===== config.mk =====
export PLATFORM = ihp-sg13g2
export DESIGN_NAME = chargen
export DESIGN_NICKNAME = d
export VERILOG_FILES = /design/src/rtl/chargen_pkg.sv /design/src/rtl/chargen_wrap_ctr.sv /design/src/rtl/chargen.sv
export SDC_FILE = /design/constraint.sdc
export NUM_CORES = 1
export LEC_CHECK = 0
export ABC_CLOCK_PERIOD_IN_PS = 3150
export BUFFER_PORTS_ARGS = -buffer_cell sg13g2_buf_2
export CAP_MARGIN = 20
export CORE_ASPECT_RATIO = 0.9
export CORE_UTILIZATION = 65
export DETAILED_ROUTE_END_ITERATION = 10
export PLACE_DENSITY = 0.83
export SYNTH_ARGS = -nofsm -noshare
export SYNTH_HDL_FRONTEND = slang
export SYNTH_SLANG_ARGS = --single-unit

===== constraint.sdc =====
create_clock -name clk -period 3.15 [get_ports clk]
set_clock_uncertainty 0.05 [all_clocks]
set_input_delay 0.315 -clock clk [delete_from_list [all_inputs] [get_ports clk]]
set_output_delay 0.315 -clock clk [all_outputs]
set_load 0.01 [all_outputs]

===== src/rtl/chargen_pkg.sv =====
// chargen_pkg: shared constants and FSM state type for the chargen source.
package chargen_pkg;
   localparam logic [7:0] CHAR_FIRST = 8'h20;
   localparam logic [7:0] CHAR_LAST  = 8'h7E;
   localparam int         CHAR_COUNT = 95;
   localparam logic [7:0] ASCII_CR   = 8'h0D;
   localparam logic [7:0] ASCII_LF   = 8'h0A;

   typedef enum logic [1:0] {IDLE, CHAR, CR, LF} state_t;
endpackage


===== src/rtl/chargen_wrap_ctr.sv =====
// chargen_wrap_ctr: modulo counter 0..MAX with load priority over increment.
module chargen_wrap_ctr #(
   parameter int W   = 7,
   parameter int MAX = 94
) (
   input  logic         clk,
   input  logic         rst,
   input  logic         load,
   input  logic [W-1:0] init,
   input  logic         inc,
   output logic [W-1:0] q,
   output logic [W-1:0] succ
);
   assign succ = (q == W'(MAX)) ? '0 : q + W'(1);

   always_ff @(posedge clk)
      if (rst) q <= '0;
      else if (load) q <= init;
      else if (inc) q <= succ;
endmodule


===== src/rtl/chargen.sv =====
// chargen: RFC 864 character-generator byte source on a valid/ready interface.
// Define CHARGEN_LED_EN to add the active-low line-activity led port.
module chargen
   import chargen_pkg::*;
#(
   parameter int LINE_LEN = 72
) (
   input  logic       clk,
   input  logic       rst,
   input  logic       en,
   input  logic       ready,
   output logic [7:0] data,
   output logic       valid
`ifdef CHARGEN_LED_EN
   ,
   output logic [2:0] led
`endif
);
   localparam logic [7:0] LAST_COL = 8'(LINE_LEN - 1);

   state_t     state, state_nx;
   logic [7:0] data_nx, col, col_nx;
   logic       valid_nx, chr_inc, chr_load, base_inc;
   logic [6:0] chr, chr_succ, base, base_succ;
   logic       xfer;

   assign xfer = valid && ready;

   // chr is reloaded from the successor of base when a line ends, so both move together
   chargen_wrap_ctr #(.W(7), .MAX(CHAR_COUNT - 1)) u_chr (
      .clk(clk), .rst(rst), .load(chr_load), .init(base_succ), .inc(chr_inc),
      .q(chr), .succ(chr_succ)
   );

   chargen_wrap_ctr #(.W(7), .MAX(CHAR_COUNT - 1)) u_base (
      .clk(clk), .rst(rst), .load(1'b0), .init(7'd0), .inc(base_inc),
      .q(base), .succ(base_succ)
   );

   always_comb begin
      state_nx = state;
      data_nx  = data;
      valid_nx = valid;
      col_nx   = col;
      chr_inc  = 1'b0;
      chr_load = 1'b0;
      base_inc = 1'b0;
      case (state)
         IDLE: if (en) begin
            state_nx = CHAR;
            data_nx  = CHAR_FIRST + {1'b0, base};
            valid_nx = 1'b1;
            col_nx   = '0;
         end
         CHAR: if (xfer) begin
            if (col == LAST_COL) begin
               state_nx = CR;
               data_nx  = ASCII_CR;
            end else begin
               col_nx  = col + 8'd1;
               chr_inc = 1'b1;
               data_nx = CHAR_FIRST + {1'b0, chr_succ};
            end
         end
         CR: if (xfer) begin
            state_nx = LF;
            data_nx  = ASCII_LF;
         end
         LF: if (xfer) begin
            base_inc = 1'b1;
            chr_load = 1'b1;
            state_nx = en ? CHAR : IDLE;
            valid_nx = en;
            col_nx   = '0;
            data_nx  = CHAR_FIRST + {1'b0, base_succ};
         end
      endcase
   end

   always_ff @(posedge clk)
      if (rst) begin
         state <= IDLE;
         data  <= 8'h00;
         valid <= 1'b0;
         col   <= '0;
      end else begin
         state <= state_nx;
         data  <= data_nx;
         valid <= valid_nx;
         col   <= col_nx;
      end

`ifdef CHARGEN_LED_EN
   logic [2:0] line_cnt;

   always_ff @(posedge clk)
      if (rst) line_cnt <= '0;
      else if (state == LF && xfer) line_cnt <= line_cnt + 3'd1;

   assign led = ~line_cnt;
`endif
endmodule

==> Word level (Yosys, flattened, before mapping) <==
Cells that the tools add are included.
W data, S select, Z words.
{ "totals": {"romBits": 0, "mem_count": 0, "register_bits": 33, "latchBits": 0, "ramBits": 0, "wordCells": 63, "out_inout_bits": 9, "in_bits": 4} }
{ "classes": {"eq_ne": 12, "n_reduce_logical": 9, "bitwise": 0, "add_sub_neg": 6, "shifts": 0, "multipliers": 0, "n_lt_le_gt_ge": 0, "mux": 30, "div": 0} }
{ "op_table": {"columns": ["cell", "n"], "rows": [
  ["$mux W8", 9],
  ["$pmux W8 S4", 1],
  ["$mux W7", 4],
  ["$add A6 B7 Y8 const A", 3],
  ["$pmux W8 S3", 1],
  ["$add A7 B1 Y7 const B", 2],
  ["$eq A7 B7 Y1 const B", 2],
  ["$ne A2 B2 Y1 const B", 6],
  ["$mux W2", 5],
  ["$reduce_and A5 Y1", 2],
  ["$add A8 B1 Y8 const B", 1],
  ["$eq A8 B7 Y1 const B", 1],
  ["$mux W1", 8],
  ["$pmux W2 S4", 1],
  ["$eq A2 B2 Y1 const B", 2],
  ["$reduce_and A4 Y1", 1],
  ["$reduce_bool A2 Y1", 2],
  ["$reduce_and A3 Y1", 1],
  ["$reduce_bool A3 Y1", 1],
  ["$eq A2 B1 Y1 const B", 1],
  ["$logic_not A2 Y1", 1],
  ["$pmux W1 S2", 1],
  ["$logic_and A1 B1 Y1", 1]
]} }

==> Longest topological paths before layout <==
Gate-level depths: netlist of run 1.
{ "logic_depth": {"word_depth": 6, "mapped_depth": 7, "depth_no_buf": 5} }

==> By module <==
Synthesis of run 1 repeated with hierarchy kept, for this count alone.
{ "hier_totals": {"cells_unflattened": 275, "area_unflattened_um2": 4165.4} }
{ "by_module_without_submodules": {"columns": ["module", "cells_each", "area_each_um2", "seq_area_each_um2", "instances"], "rows": [
  ["chargen", 141, 2224.3, 930.8, 1],
  ["chargen_wrap_ctr", 67, 970.6, 342.9, 2]
]} }

==> Least setup slack after synthesis of run 1 <==
No wires, ideal clock.
{ "synth_timing": {"path_type": "input -> register", "start": "input ready", "end": "register col[7]", "setup_time_ps": 125, "arrival_ps": 1097, "slack_ps": 1878, "t_required_ps": 2975, "cell_stages": 5, "path_cell_list": "nand3_1 o21ai_1 nand4_1 or3_1 a21oi_1"} }
{ "synth_via": {"elab_chain_cells": 3, "word_cells_on_any_way": 4, "cone_classes": "eq/ne (2); reduce/logical (2)"} }
{ "synth_rtl": {"columns": ["item", "line_no", "text"], "rows": [
  ["start, declared", "chargen.sv:11", "input logic ready,"],
  ["$logic_and A1 B1 Y1 (*)", "chargen.sv:27", "assign xfer = valid && ready;"],
  ["$ne A2 B2 Y1 (no source line)", null, null],
  ["$reduce_and A5 Y1 (no source line) (*)", null, null],
  ["end signal, assigned", "chargen.sv:90", "col <= col_nx;"],
  ["end, declared", "chargen.sv:22", "logic [7:0] data_nx, col, col_nx;"]
]} }
Every way passes the cells marked *; elsewhere a longest branch is shown, timed or not.
A chain may end at the register's enable or synchronous reset.

==> Worst setup path in the final report of run 1 <==
{ "layout_timing": {"start": "register state[0]", "end": "register col[6]"} }
{ "layout_via": {"elab_chain_cells": 3, "word_cells_on_any_way": 10, "cone_classes": "eq/ne (6); mux (1); reduce/logical (3)"} }
{ "layout_rtl": {"columns": ["item", "line_no", "text"], "rows": [
  ["start, declared", "chargen.sv:21", "state_t state, state_nx;"],
  ["start signal, assigned", "chargen.sv:87", "state <= state_nx;"],
  ["$eq A2 B1 Y1, or another cell as far along", "chargen.sv:48", "case (state)"],
  ["$ne A2 B2 Y1 (no source line) / $reduce_bool A3 Y1 (equally long branches)", null, null],
  ["$reduce_and A5 Y1 (no source line)", null, null]
]} }
Parallel ways exist; a longest one is shown, timed or not.

==> flow_metrics.env, run 1 <==
export IMPL_metal2_length_mm=3.68
export IMPL_max_freq_mhz=615
export IMPL_relSlewSlack=0.854
export IMPL_cts_sinks=33
export IMPL_fin_crit_sh=0.516
export IMPL_timing_hold_ws_ps=219
export IMPL_worstSetupStartpoint="state[0]"
export IMPL_clkTransAtPathRegs_ps=40
export IMPL_cp_max_fo=7
export IMPL_synth_warning_count=1
export IMPL_fin_util=0.766
export IMPL_cpMaxStageDelayCell="nand4_1"
export IMPL_crit_chain="buf_1 -> or2_1 -> o21ai_1 -> nand4_1 -> or3_1 -> a21oi_1"
export IMPL_ctsHoldBuffers=0
export IMPL_worstSetupPathType="reg -> reg"
export IMPL_fp_dieH_um=110
export IMPL_gr_total_overflow=0
export IMPL_core_area_um2=6000
export IMPL_final_antenna_net_count=0
export IMPL_die_w_um=119
export IMPL_grt_first_pass_wirelength_mm=12.8
export IMPL_syn2layout_area_growth_pct=11.8
export IMPL_drc=0
export IMPL_cts_resized=0
export IMPL_metal4_length_um=419
export IMPL_io_buffers=12
export IMPL_cts_made_buffers=9
export IMPL_startpoint_type="flip-flop"
export IMPL_fin_tns_setup_ps=0
export IMPL_tapCellCount=0
export IMPL_row_count=19
export IMPL_power_density_nw_per_um2=186
export IMPL_layout_nets=354
export IMPL_post_route_min_period_ps=1630
export IMPL_num_vias=2252
export IMPL_drv_slew=0
export IMPL_crit_arrival_ps=1670
export IMPL_drtPass1Iterations=4
export IMPL_root_buffer="buf_4"
export IMPL_grt_max_degree=9
export IMPL_hp_class="in -> reg"
export IMPL_hp_start="rst"
export IMPL_ios=13
export IMPL_synth_area_um2=4110
export IMPL_synth_area_top_cells="dfrbpq_1 39%, o21ai_1 7.3%, a21oi_1 5.7%"
export IMPL_drive_gt1_frac=0.0620
export IMPL_routed_wl_mm=7.63
export IMPL_wl_metal3_mm=3.53
export IMPL_ys_flop_type="dfrbpq_1"
export IMPL_synth_common_cells="33 x dfrbpq_1, 33 x o21ai_1, 26 x a21oi_1, 25 x nor2_1, 24 x nand2_1"
export IMPL_netlist_instances=298
export IMPL_yosysTopAreaCell="dfrbpq_1"
export IMPL_clockBufferDepth=2
export IMPL_cap_violations=0
export IMPL_synth_seq_area_share=0.393
export IMPL_via_per_inst=6.34
export IMPL_grt_pass1_vias=2247
export IMPL_hold_viol=0
export IMPL_initial_core_util=0.685
export IMPL_rsz0062_at_grt="no"
export IMPL_dieArea_um2=13100
export IMPL_outcome="complete, no violations"
export IMPL_wire_per_inst_um=21.5
export IMPL_dr_first_iter_drc_count=172
export IMPL_crit_buf_inv=1
export IMPL_synth_cell_types=28
export IMPL_syn_avg_cell_area_um2=13.8
export IMPL_cts_setup_buffers=0
export IMPL_post_dp_hpwl_mm=5.91
export IMPL_grt_usage=0.0863
export IMPL_antenna_found_initial=0
export IMPL_yosysTopAreaCellShare=0.393
export IMPL_total_power_mw=0.857
export IMPL_power_leakage_nw=103
export IMPL_crit_path_end_kind="flip-flop"
export IMPL_antennaDiodeCount=0
export IMPL_tritoncts="built"
export IMPL_setup_viol=0
export IMPL_critical_path_top_delay_family="simple AND/OR/NAND/NOR gates"
export IMPL_worstPathRequired_ps=3190
export IMPL_place_congestion=0.498
export IMPL_ys_ff_latch=33
export IMPL_drv_fanout=0
export IMPL_htreeDepth=3
export IMPL_clkLatencyLatePin_ps=230
export IMPL_tightestPinTransition_ps=365
export IMPL_slowest_delay_ps=350
export IMPL_peakVddDrop_mv=1.76
export IMPL_r2r_start="state[0]"
-- final timing paths --
path / to / slack, ps / cells after the start
max: col[6] / 1520 / 6
min: data[7] / 220 / 2
max reg2reg: col[6] / 1520 / 6
min reg2reg: data[6] / 260 / 2
-- registers in the layout, indices dropped and copies added (netlist names) --
register  cells
col           8
data          8
u_base.q      7
u_chr.q       7
state         2
valid         1
-- cell usage in the layout (no fill, tap or decap), drive strengths merged --
master   n
buf     38
and4     2
nor2b   10
and2     5
nand2b   5
xor2     4
dfrbpq  33
and3     5
a21oi   26
a21o     5
inv     27
or2      2
nor4     3
nand2   24
a22oi    5
nor3    18
nand3   11
nand4    6
tiehi   33
mux2     3
nand3b   7
nor2    25
o21ai   33
or3      3
xnor2   10
a221oi  12
-- area by class of cell --
class,instances,area [um2]
clock buffers,9,131
flip-flops and latches,33,1620
clock inverters,7,38.1
multi-input cells,224,2230
fillers,300,1400
inverters,20,109
tie cells,33,240
repair buffers,29,232
-- cell families (layout without fill, tap and decap cells) --
group | count (synthesis) | in the layout | synth area share
compound gates | 81 | 81 | 0.201
other cells | 1 | 33 | 0.00177
buf+inv | 40 | 65 | 0.0622
mux | 3 | 3 | 0.0132
xor+xnor | 14 | 14 | 0.0494
simple gates | 126 | 126 | 0.279
flops | 33 | 33 | 0.393
-- through the flow --
stage	worst slack (ps)	area [um2]	instances
after floorplan	1880	4340	330
after global placement	1660	4430	339
after detailed placement	1560	4430	339
after CTS	1550	4600	355
after global routing	1440	4600	355
final	1520	4600	355
-- where the power goes --
group          switching (mW)  internal (mW)  total [mW]
Clock                   0.103          0.111       0.214
Sequential            0.00527          0.580       0.586
Combinational          0.0368         0.0200      0.0568
Total                   0.145          0.711       0.857
-- routing by layer --
metal	vias to the layer above	GRT usage	share of wire
Metal1	1144	-	-
Metal2	1019	0.216	0.48
Metal3	89	0.138	0.46
Metal4	0	0	0.055
Metal5	-	0	0
Note: power is estimated with default switching activity, not from simulation.
==> inputs of run 2 (changes only) <==
- ABC_CLOCK_PERIOD_IN_PS: 3150 -> 1650
- CORE_UTILIZATION: 65 -> 61
- PLACE_DENSITY: 0.83 -> 0.78
- clock period: 3.15 -> 1.65 ns (I/O delays scaled with it)
==> run 2 against run 1 <==
  * Die area up 4.5%
  * Hold slack lost 150 ps
  * Sequential share of layout area shrank 0.11 points
  * Setup slack lost 1300 ps
  * Critical endpoint is now col[7]
  * Highest routed layer unchanged
==> flow_metrics.env, run 2 (same netlist as run 1, synthesis figures left out) <==
export IMPL_outcome="complete, no violations"
export IMPL_tapCellCount=0
export IMPL_fp_dieH_um=113
export IMPL_multiInputGateArea_um2=2230
export IMPL_rr_endpoint="col[7]"
export IMPL_drtPass1Iterations=4
export IMPL_startpoint_type="flip-flop"
export IMPL_clkTransAtPathRegs_ps=40
export IMPL_crit_end="col[7]"
export IMPL_total_power_mw=1.65
export IMPL_root_buffer="buf_4"
export IMPL_drive_gt1_frac=0.0616
export IMPL_r2r_start="state[0]"
export IMPL_drv_fanout=0
export IMPL_tightestPinTransition_ps=356
export IMPL_post_route_min_period_ps=1470
export IMPL_peakVddDrop_mv=5.04
export IMPL_cp_max_fo=8
export IMPL_htreeDepth=3
export IMPL_final_antenna_net_count=0
export IMPL_power_clock_fraction=0.255
export IMPL_layout_common_cells="33 x o21ai_1, 33 x dfrbpq_1, 33 x tiehi"
export IMPL_grt_first_pass_wirelength_mm=13.2
export IMPL_worstPathRequired_ps=1680
export IMPL_syn2layout_area_growth_pct=12.2
export IMPL_hp_class="in -> reg"
export IMPL_cap_violations=0
export IMPL_clockBufferDepth=2
export IMPL_cts_sinks=33
export IMPL_setup_viol=0
export IMPL_die_w_um=122
export IMPL_relSlewSlack=0.858
export IMPL_gr_total_overflow=0
export IMPL_hold_viol=0
export IMPL_rr_worst_depth=6
export IMPL_worstSetupStartpoint="state[0]"
export IMPL_crit_arrival_ps=1510
export IMPL_seqPwrFrac=0.678
export IMPL_row_count=20
export IMPL_slowest_delay_ps=300
export IMPL_via_per_inst=6.31
export IMPL_drv_slew=0
export IMPL_cp_depth=6
export IMPL_antenna_found_initial=0
export IMPL_grt_max_degree=9
export IMPL_cts_resized=0
export IMPL_fillCellCount=352
export IMPL_net_switching_power_mw=0.289
export IMPL_crit_buf_inv=1
export IMPL_dieArea_um2=13700
export IMPL_cts_setup_buffers=0
export IMPL_r2r_slack_ps=180
export IMPL_grt_usage=0.0861
export IMPL_final_seq_area_um2=1620
export IMPL_ios=13
export IMPL_switching_share=0.176
export IMPL_critical_path_top_delay_family="simple AND/OR/NAND/NOR gates"
export IMPL_fin_tns_setup_ps=0
export IMPL_crit_chain="buf_1 -> nand3_1 -> o21ai_1 -> nand4_1 -> or3_1 -> a21oi_1"
export IMPL_timing_hold_ws_ps=72.0
export IMPL_grt_pass1_vias=2245
export IMPL_worstSetupPathType="reg -> reg"
export IMPL_core_area_um2=6500
export IMPL_place_congestion=0.459
export IMPL_whs_path_depth=2
export IMPL_power_density_nw_per_um2=358
export IMPL_crit_path_end_kind="flip-flop"
export IMPL_cpMaxStageDelayCell="nand4_1"
export IMPL_cts_made_buffers=9
export IMPL_wire_per_inst_um=22.6
export IMPL_pwr_share_comb=0.067
export IMPL_fin_crit_sh=0.891
export IMPL_tritoncts="built"
export IMPL_post_dp_hpwl_mm=6.15
export IMPL_largestRegisters="col: 8 flops, data: 8 flops"
export IMPL_routed_wl_mm=8.05
export IMPL_antennaDiodeCount=0
export IMPL_clkLatencyLatePin_ps=230
export IMPL_ctsHoldBuffers=0
export IMPL_rsz0062_at_grt="no"
export IMPL_power_leakage_nw=130
export IMPL_dr_first_iter_drc_count=228
export IMPL_io_buffers=12
export IMPL_drc=0
export IMPL_max_freq_mhz=680
export IMPL_p_int_mw=1.36
export IMPL_initial_core_util=0.633
export IMPL_num_vias=2252
export IMPL_layout_nets=356
[run 2: cell count changes in the layout (fill, tap and decap cells not counted), sizes merged]
cell / change
buf: +2
[run 2: worst min-delay path by stage]
stage	start	endpoint	slack (ps)
after global routing	rst	u_chr.q[1]	60
after CTS	rst	u_chr.q[1]	60
after detailed placement	data[1]	data[1]	250
after floorplan	col[2]	col[2]	230
final	rst	u_chr.q[1]	70
after global placement	data[1]	data[1]	250
[run 2: routing by layer]
layer	GRT usage	share of wire	vias up	routed length (um)
Metal3	0.143	0.46	75	3710
Metal4	0.00137	0.039	0	315
Metal5	0	0	-	0
Metal1	-	-	1149	-
Metal2	0.207	0.50	1028	4020
[run 2: cell type report]
type	instances	share of cell area
Inverter	20	0.0236
Multi-Input combinational cell	224	0.484
Sequential cell	33	0.351
Clock buffer	9	0.0283
Timing Repair Buffer	31	0.0535
Tie cell	33	0.0519
Clock inverter	7	0.00826
[run 2: per-stage QoR]
stage	util	std cells	setup slack (ps)	instance area, um2
final	0.710	357	179	4610
after global routing	0.710	357	35.4	4610
after CTS	0.710	357	207	4610
after detailed placement	0.684	341	226	4440
after global placement	0.684	341	283	4440
after floorplan	-	330	406	4340
[run 2: worst reg2reg max path, stage delays in order, from the launching register on]
cell and delay (ps):
dfrbpq_1 220, buf_1 170, nand3_1 190, o21ai_1 90
nand4_1 300, or3_1 220, a21oi_1 90
[run 2: power groups by stage]
stage | clock network [mW] | logic (mW) | registers (mW)
after floorplan | 0 | 0.0669 | 1.13
after global placement | 0 | 0.107 | 1.13
after detailed placement | 0 | 0.107 | 1.13
after CTS | 0.434 | 0.108 | 1.12
after global routing | 0.477 | 0.124 | 1.12
final | 0.421 | 0.110 | 1.12
==> inputs of run 3 (changes only) <==
- ABC_CLOCK_PERIOD_IN_PS: 1650 -> default
- BUFFER_PORTS_ARGS: -buffer_cell sg13g2_buf_2 -> -buffer_cell sg13g2_buf_1
==> run 3 against run 2 <==
  * Core utilization down 0.084 points
  * Cell count up 0.56%
  * Non-clock buffer count up 2
  * Die area unchanged
  * Count of clock-buffer cells in the layout unchanged
  * Clock power down 1%
  * Critical path type unchanged
  * Critical endpoint is now col[6]
  * Largest power group unchanged
==> flow_metrics.env, run 3 (same netlist as run 1, synthesis figures left out) <==
export IMPL_layout_nets=358
export IMPL_ios=13
export IMPL_hp_start="rst"
export IMPL_cpMaxStageDelayCell="dfrbpq_1"
export IMPL_grt_max_degree=9
export IMPL_drive_gt1_frac=0.0306
export IMPL_tapCellCount=0
export IMPL_rr_worst_depth=7
export IMPL_num_vias=2276
export IMPL_crit_chain="buf_1 -> nand3_1 -> o21ai_1 -> nand4_1 -> buf_2 -> or3_1 -> a21oi_1"
export IMPL_r2r_start="state[0]"
export IMPL_worstPathRequired_ps=1690
export IMPL_syn2layout_area_growth_pct=12.0
export IMPL_timing_hold_ws_ps=141
export IMPL_grt_first_pass_wirelength_mm=12.9
export IMPL_metal2_length_mm=4.00
export IMPL_whs_path_depth=2
export IMPL_setup_viol=0
export IMPL_io_buffers=12
export IMPL_htreeDepth=3
export IMPL_place_congestion=0.457
export IMPL_drv_fanout=0
export IMPL_antennaDiodeCount=0
export IMPL_wire_per_inst_um=22.2
export IMPL_grt_usage=0.0844
export IMPL_clkLatencyLatePin_ps=230
export IMPL_core_area_um2=6500
export IMPL_post_route_min_period_ps=1480
export IMPL_dieArea_um2=13700
export IMPL_post_dp_hpwl_mm=5.95
export IMPL_relSlewSlack=0.869
export IMPL_ctsHoldBuffers=0
export IMPL_clockBufferDepth=2
export IMPL_cap_violations=0
export IMPL_die_w_um=122
export IMPL_cts_sinks=33
export IMPL_dp_cells=341
export IMPL_slowest_delay_ps=200
export IMPL_metal4_length_um=433
export IMPL_peakVddDrop_mv=2.99
export IMPL_worstSetupPathType="reg -> reg"
export IMPL_startpoint_type="flip-flop"
export IMPL_cts_made_buffers=9
export IMPL_gr_total_overflow=0
export IMPL_antenna_found_initial=0
export IMPL_hold_path_end="u_chr.q[2]"
export IMPL_fin_crit_sh=0.897
export IMPL_crit_path_end_kind="flip-flop"
export IMPL_r2r_slack_ps=170
export IMPL_fin_tns_setup_ps=0
export IMPL_rsz0062_at_grt="no"
export IMPL_tightestPinTransition_ps=329
export IMPL_via_per_inst=6.34
export IMPL_initial_core_util=0.633
export IMPL_hold_viol=0
export IMPL_largestRegisters="col: 8 flops, data: 8 flops"
export IMPL_final_antenna_net_count=0
export IMPL_power_density_nw_per_um2=356
export IMPL_grt_pass1_vias=2157
export IMPL_root_buffer="buf_4"
export IMPL_drtPass1Iterations=4
export IMPL_clkTransAtPathRegs_ps=40
export IMPL_drv_slew=0
export IMPL_dr_first_iter_drc_count=177
export IMPL_rr_endpoint="col[6]"
export IMPL_layout_common_cells="33 x o21ai_1, 33 x dfrbpq_1, 33 x tiehi"
export IMPL_outcome="complete, no violations"
export IMPL_routed_wl_mm=7.97
export IMPL_crit_arrival_ps=1520
export IMPL_fillCellCount=349
export IMPL_fp_dieH_um=113
export IMPL_drc=0
export IMPL_cp_max_fo=6
export IMPL_max_freq_mhz=675
export IMPL_wl_metal3_mm=3.51
export IMPL_row_count=20
export IMPL_power_leakage_nw=129
export IMPL_hp_class="in -> reg"
export IMPL_fin_cells=359
export IMPL_tritoncts="built"
export IMPL_cts_resized=0
export IMPL_total_power_mw=1.64
-- run 3: changes by cell type in the layout (fill, tap and decap cells not counted), sizes merged --
cell  change
buf       +2
-- run 3: power breakdown --
| part | internal [mW] | switching, mW |
|---|---|---|
| clock network | 0.212 | 0.203 |
| registers | 1.11 | 0.00980 |
| logic | 0.0344 | 0.0712 |
-- run 3: metrics by stage --
step,cell area [um2],setup slack [ps],util
detailed placement,4420,147,0.681
floorplan,4340,406,-
global placement,4420,278,0.681
global route,4610,70.7,0.709
finish,4610,170,0.709
CTS,4590,136,0.707
-- run 3: routing by layer --
layer / up-vias / track usage / share of wire
Metal2: 1023 / 0.209 / 0.50
Metal3: 94 / 0.135 / 0.44
Metal5: - / 0 / 0.0026
Metal4: 4 / 0.00172 / 0.054
Metal1: 1155 / - / -
-- run 3: repair_timing --
action | CTS | global route
endpoints found under the setup margin | 0 | 1
hold endpoints to repair | 0 | 0
setup buffers | 0 | 2
-- run 3: cell type report --
cell class | count | area, um2 | area share
multi-input cells | 224 | 2230 | 0.484
flip-flops and latches | 33 | 1620 | 0.351
repair buffers | 33 | 241 | 0.0524
tie cells | 33 | 240 | 0.0520
clock buffers | 9 | 131 | 0.0284
inverters | 20 | 109 | 0.0236
clock inverters | 7 | 38.1 | 0.00827
-- run 3: critical path, delay by kind of cell, from the launching register on --
kind / cells / cell delay [ps]
compound gates: 2 / 290
buf+inv: 2 / 280
flops: 1 / 200
simple gates: 3 / 520
-- run 3: how the worst max path moves through the flow --
stage / startpoint / endpoint / slack, ps
after floorplan: state[0] / col[7] / 410
after global placement: state[0] / col[7] / 280
after detailed placement: state[0] / col[6] / 150
after CTS: state[0] / col[6] / 140
after global routing: state[0] / col[6] / 70
final: state[0] / col[6] / 170
